File: src/rtl/dense3_argmax.sv
`default_nettype none
// ============================================================================
//  Module      : dense3_argmax
//  Description : Final fully-connected layer with an argmax over its logits.
//                Activations are buffered during LOAD. Each neuron then takes
//                one weight/activation MAC per cycle plus two drain cycles.
//  Revision    : 1.0 - initial release
// ============================================================================
module dense3_argmax #(
    parameter int IN_DEPTH  = 84,
    parameter int OUT_DEPTH = 10,
    parameter int FRAC_BITS = 8
) (
    input  logic        clk,
    input  logic        rst,
    input  logic        en,
    input  logic        in_wr_en,
    input  logic [31:0] in_wr_addr,
    input  logic [15:0] in_wr_data,
    input  logic        in_done,
    output logic [9:0]  w_addr_out,
    input  logic [15:0] w_data_in,
    output logic [3:0]  b_addr_out,
    input  logic [15:0] b_data_in,
    output logic        logit_wr_en,
    output logic [3:0]  logit_wr_addr,
    output logic [15:0] logit_data,
    output logic [3:0]  class_out,
    output logic        class_valid,
    output logic        busy
);

    localparam int c_cw = $clog2(IN_DEPTH + 2);
    localparam int c_aw = $clog2(IN_DEPTH);

    localparam logic [1:0] c_st_idle = 2'd0;
    localparam logic [1:0] c_st_load = 2'd1;
    localparam logic [1:0] c_st_mac  = 2'd2;
    localparam logic [1:0] c_st_done = 2'd3;

    localparam logic [c_cw-1:0] c_cyc_mac_end = c_cw'(IN_DEPTH);
    localparam logic [c_cw-1:0] c_cyc_last    = c_cw'(IN_DEPTH + 1);
    localparam logic [3:0]      c_neuron_last = 4'(OUT_DEPTH - 1);

    localparam logic signed [31:0] c_sat_hi = 32'sd32767;
    localparam logic signed [31:0] c_sat_lo = -32'sd32768;

    logic [1:0]         r_state;
    logic [1:0]         w_next_state;
    logic [15:0]        r_buf [0:IN_DEPTH-1];
    logic [c_cw-1:0]    r_cyc;
    logic [3:0]         r_neuron;
    logic signed [15:0] r_act;
    logic signed [31:0] r_acc;
    logic signed [15:0] r_best;
    logic [3:0]         r_best_idx;
    logic [3:0]         r_class_out;
    logic               r_class_valid;
    logic               r_logit_wr_en;
    logic [3:0]         r_logit_wr_addr;
    logic [15:0]        r_logit_data;

    logic               w_enter_load;
    logic               w_enter_mac;
    logic signed [15:0] w_wdat;
    logic signed [31:0] w_prod;
    logic signed [31:0] w_acc_sum;
    logic signed [31:0] w_shift;
    logic signed [31:0] w_sum;
    logic signed [15:0] w_result;
    logic [9:0]         w_w_addr;

    always_comb begin
        w_next_state = r_state;
        case (r_state)
            c_st_idle: if (en) w_next_state = c_st_load;
            c_st_load: begin
                if (!en)          w_next_state = c_st_idle;
                else if (in_done) w_next_state = c_st_mac;
            end
            c_st_mac: begin
                if (!en)
                    w_next_state = c_st_idle;
                else if (r_neuron == c_neuron_last && r_cyc == c_cyc_last)
                    w_next_state = c_st_done;
            end
            c_st_done: if (!en) w_next_state = c_st_idle;
            default:   w_next_state = c_st_idle;
        endcase
    end

    assign w_enter_load = (r_state == c_st_idle) && en;
    assign w_enter_mac  = (r_state == c_st_load) && (w_next_state == c_st_mac);

    // Activation buffer is not reset; it is cleared on every LOAD entry instead.
    always_ff @(posedge clk) begin
        if (w_enter_load) begin
            for (int i = 0; i < IN_DEPTH; i++) r_buf[i] <= '0;
        end else if (r_state == c_st_load && in_wr_en && in_wr_addr < 32'(IN_DEPTH)) begin
            r_buf[in_wr_addr[c_aw-1:0]] <= in_wr_data;
        end
    end

    // Weight and activation for index i both arrive in cycle i+1.
    assign w_wdat    = w_data_in;
    assign w_prod    = 32'(w_wdat) * 32'(r_act);
    assign w_acc_sum = r_acc + w_prod;
    assign w_shift   = w_acc_sum >>> FRAC_BITS;
    assign w_sum     = w_shift + $signed({{16{b_data_in[15]}}, b_data_in});

    always_comb begin
        w_result = w_sum[15:0];
        if (w_sum > c_sat_hi)      w_result = 16'sh7FFF;
        else if (w_sum < c_sat_lo) w_result = -16'sh8000;
    end

    assign w_w_addr = 10'(r_neuron) * 10'(IN_DEPTH) + 10'(r_cyc);

    always_ff @(posedge clk) begin
        if (rst) begin
            r_state         <= c_st_idle;
            r_cyc           <= '0;
            r_neuron        <= '0;
            r_act           <= '0;
            r_acc           <= '0;
            r_best          <= '0;
            r_best_idx      <= '0;
            r_class_out     <= '0;
            r_class_valid   <= 1'b0;
            r_logit_wr_en   <= 1'b0;
            r_logit_wr_addr <= '0;
            r_logit_data    <= '0;
        end else begin
            r_state       <= w_next_state;
            r_logit_wr_en <= 1'b0;
            r_class_valid <= 1'b0;

            if (w_enter_load) r_class_out <= '0;

            if (w_enter_mac) begin
                r_cyc    <= '0;
                r_neuron <= '0;
            end

            if (r_state == c_st_mac) begin
                r_act <= (r_cyc < c_cyc_mac_end) ? r_buf[r_cyc[c_aw-1:0]] : '0;

                if (r_cyc == '0)
                    r_acc <= '0;
                else if (r_cyc <= c_cyc_mac_end)
                    r_acc <= w_acc_sum;

                if (r_cyc == c_cyc_mac_end) begin
                    if (en) begin
                        r_logit_wr_en   <= 1'b1;
                        r_logit_wr_addr <= r_neuron;
                        r_logit_data    <= w_result;
                    end
                    // Strict compare: on a tie the earlier neuron keeps the win.
                    if (r_neuron == '0 || w_result > r_best) begin
                        r_best     <= w_result;
                        r_best_idx <= r_neuron;
                    end
                end

                if (r_cyc == c_cyc_last) begin
                    r_cyc    <= '0;
                    r_neuron <= r_neuron + 4'd1;
                    if (en && r_neuron == c_neuron_last) begin
                        r_class_valid <= 1'b1;
                        r_class_out   <= r_best_idx;
                    end
                end else begin
                    r_cyc <= r_cyc + 1'b1;
                end
            end
        end
    end

    assign w_addr_out    = (r_state == c_st_mac) ? w_w_addr : '0;
    assign b_addr_out    = (r_state == c_st_mac) ? r_neuron : '0;
    assign logit_wr_en   = r_logit_wr_en;
    assign logit_wr_addr = r_logit_wr_addr;
    assign logit_data    = r_logit_data;
    assign class_out     = r_class_out;
    assign class_valid   = r_class_valid;
    assign busy          = (r_state != c_st_idle);

endmodule
`default_nettype wire

File: config.mk
export PLATFORM = ihp-sg13g2
export DESIGN_NAME = dense3_argmax
export DESIGN_NICKNAME = d
export VERILOG_FILES = /design/src/rtl/dense3_argmax.sv
export SDC_FILE = /design/constraint.sdc
export NUM_CORES = 2
export LEC_CHECK = 0
export BUFFER_PORTS_ARGS = -buffer_cell sg13g2_buf_2
export CORE_MARGIN = 20
export CORE_UTILIZATION = 32
export DETAILED_ROUTE_END_ITERATION = 7
export SETUP_SLACK_MARGIN = 0.05
export SLEW_MARGIN = 25
export SYNTH_ARGS = -nofsm -noshare
export SYNTH_HDL_FRONTEND = slang
export SYNTH_SLANG_ARGS = --single-unit
File: constraint.sdc
create_clock -name clk -period 18.1 [get_ports clk]
set_clock_uncertainty 0.1 [all_clocks]
set_input_delay 1.81 -clock clk [delete_from_list [all_inputs] [get_ports clk]]
set_output_delay 1.81 -clock clk [all_outputs]
set_load 0.005 [all_outputs]
==> impl_metrics.tcl <==
set metrics [dict create \
    post_dp_cell_area_um2 174000 \
    cp.required_ps 18280 \
    path_buf_inv 6 \
    cpLargestDelayFamily "compound AO/OA/AOI/OAI gates" \
    cts_sinks 1458 \
    finalSetupTns_ps 0 \
    first_pass_iters 5 \
    setup_slack_ps 8600 \
    maxCapViolations 0 \
    start_util_pct 32.3 \
    cts_buffers 224 \
    path_class "in -> reg" \
    clk_latency_ps 420 \
    powerDensity_nw_per_um2 40.8 \
    yosysSeqAreaShare_pct 43.0 \
    die_y_um 760 \
    cts_tree "built" \
    grt_use_metal2_pct 18.3 \
    maxSlewHeadroom_pct 69.5 \
    ctsHoldBuffers 0 \
    design_area_um2 184000 \
    post-route-util_pct 35.8 \
    use_metal4_pct 0.146 \
    status "completed" \
    rsz0062_at_grt "no" \
    wirelength_mm 357 \
    nNetsFinal 11874 \
    area_growth_pct 10.9 \
    peakVddDrop_mv 2.11 \
    die_w_um 760 \
    drcViolationCount 0 \
    avgSynthCellArea_um2 16.2 \
    taps 0 \
    drive_gt1_share_pct 3.73 \
    ys_warn_count 4 \
    viasPerCell 6.42 \
    cp_slowest_stage_delay_ps 520 \
    io_pins 126 \
    crit_path_top_delay_cell "a221oi_1" \
    synthFlopType "dfrbpq_1" \
    synth_top_cell_area_share_pct 43.0 \
    grt_pass1_wl_mm 538 \
    grt_remaining_overflow 0 \
    io_buffers 125 \
    netlist_area_um2 166000 \
    core_um2 514000 \
    first_global_vias 74950 \
    clk_pin_slew_ps 30 \
    use_metal3_pct 12.6 \
    grt_usage_pct 7.64 \
    drv_slew 0 \
    top_usage_layer "Metal2" \
    postCtsSetupBuffers 0 \
    end_kind "flip-flop" \
    grt_max_degree 9 \
    cp-start-kind "input port" \
    layout_min_cycle_time_ps 9500 \
    cts_max_path_buffers 4 \
    hold_path.class "reg -> reg" \
    synthCells 10222 \
    synth-seq-cells 1458 \
    max_clock_freq_ghz 0.105 \
    worst_slew_pin_slew_ps 765 \
    gp_congestion 0.468 \
    leakage_uw 21.5 \
    wl_per_cell_um 30.3 \
    htree_levels 5 \
    die_area_um2 578000 \
    setup_viol 0 \
    antenna_found_initial 12 \
    num_rows 189 \
    timing.final.crit_share_pct 52.5 \
    fillers 32512 \
    drv_fanout 0 \
    synthTopCellsByArea "dfrbpq_1 43%, o21ai_1 9.9%, mux4_1 9.4%, nand3_1 7.3%, buf_1 5.2%" \
    root_buffer "buf_16" \
    vias 75764 \
    whs_ps 183 \
    cts_resized 0 \
    ys_types 45 \
    drt_iter0_markers 4132 \
    n_antenna_cell 0 \
    antenna_left 0 \
    dpl_worst_slack_ps 8330 \
    final-hold-violation-count 0 \
    netlist.top_cell.by_area "dfrbpq_1" \
    arrival_ps 9680 \
    cp_max_fo 8 \
    dp_hpwl_mm 282 \
]
## metal layers
layer	vias up	wire, um
Metal1	38962	-
Metal2	35171	186000
Metal3	1596	160000
Metal4	35	11100
Metal5	-	482
## placed cells by master (no fill, tap or decap), drive strengths merged
master	Yosys	layout
and3	35	35
a22oi	166	166
nand4	99	99
or2	101	101
nand2b	111	111
dfrbpq	1458	1458
mux4	409	409
xnor2	455	455
nor4	46	46
and4	17	17
nand3	1330	1330
o21ai	1804	1804
nor3	105	105
xor2	172	172
or4	17	17
a21oi	349	349
nor2b	72	72
inv	128	129
buf	1469	1587
a221oi	73	73
a21o	110	110
mux2	77	77
nand3b	43	43
nand2	1030	1030
or3	41	41
and2	141	141
tiehi	1	1458
nor2	363	363
## registers in the layout, summed over array words and instances, names as in the netlist, named ones only
signal and count:
logit_data 16, r_state 2, r_act 16, r_acc 32, r_best 16, logit_wr_en 1, r_buf 1344, r_best_idx 4
r_neuron 4, class_valid 1, logit_wr_addr 4, class_out 4, r_cyc 7
## cells in the mapped netlist (68+ instances only)
cell / n
a22oi_1: 166
buf_1: 1184
a221oi_1: 73
buf_8: 81
dfrbpq_1: 1458
mux4_1: 409
nor3_1: 99
nor2b_1: 68
buf_4: 80
xor2_1: 172
nand2_1: 1017
or2_1: 100
a21o_1: 109
mux2_1: 76
nor2_1: 356
inv_1: 126
nand3_1: 1330
buf_2: 116
o21ai_1: 1804
a21oi_1: 322
and2_1: 141
xnor2_1: 455
nand2b_1: 109
nand4_1: 99
## per-stage QoR
step,total power (uW),std cells
finish,7510,11798
global placement,4620,11563
CTS,7490,11798
detailed placement,4620,11563
floorplan,4560,11679
global route,7640,11798
## worst register-to-register path: cells and delay by family (launching register included)
kind	cells	stage delay, ps
simple gates	14	2710
xor+xnor	7	1280
flops	1	290
buf+inv	7	1420
compound gates	13	2610
## cells by family after synthesis
logic type	share of synthesized area, %
compound gates	14.4
flops	43.0
buf+inv	8.30
other cells	0.00437
mux	10.2
simple gates	18.6
xor+xnor	5.48
## cell type report
class | count | area (um2) | share of cell area, %
Clock buffer | 234 | 10600 | 5.76
Clock inverter | 1 | 5.44 | 0.00295
Inverter | 128 | 700 | 0.380
Multi-Input combinational cell | 7166 | 80800 | 43.9
Sequential cell | 1458 | 71400 | 38.8
Tie cell | 1458 | 10600 | 5.74
Timing Repair Buffer | 1353 | 10000 | 5.45
## worst paths after layout
kind                            cells after the start  slack (ps)                       start                          to
worst min-delay path                                2         180  r_buf[44][8]$_SDFFCE_PN0P_  r_buf[44][8]$_SDFFCE_PN0P_
worst max register to register                     41        9570       r_act[2]$_SDFFE_PP0P_      r_best[3]$_SDFFE_PP0P_
worst min register to register                      2         180  r_buf[44][8]$_SDFFCE_PN0P_  r_buf[44][8]$_SDFFCE_PN0P_
worst max-delay path                               40        8600                w_data_in[2]      r_best[3]$_SDFFE_PP0P_
## power by group
group	switching [uW]	total [uW]	internal (uW)
registers	0.268	4370	4370
clock network	1020	2920	1880
logic	172	222	48.1
total	1190	7510	6290
Power figures use the tool's default switching activity.
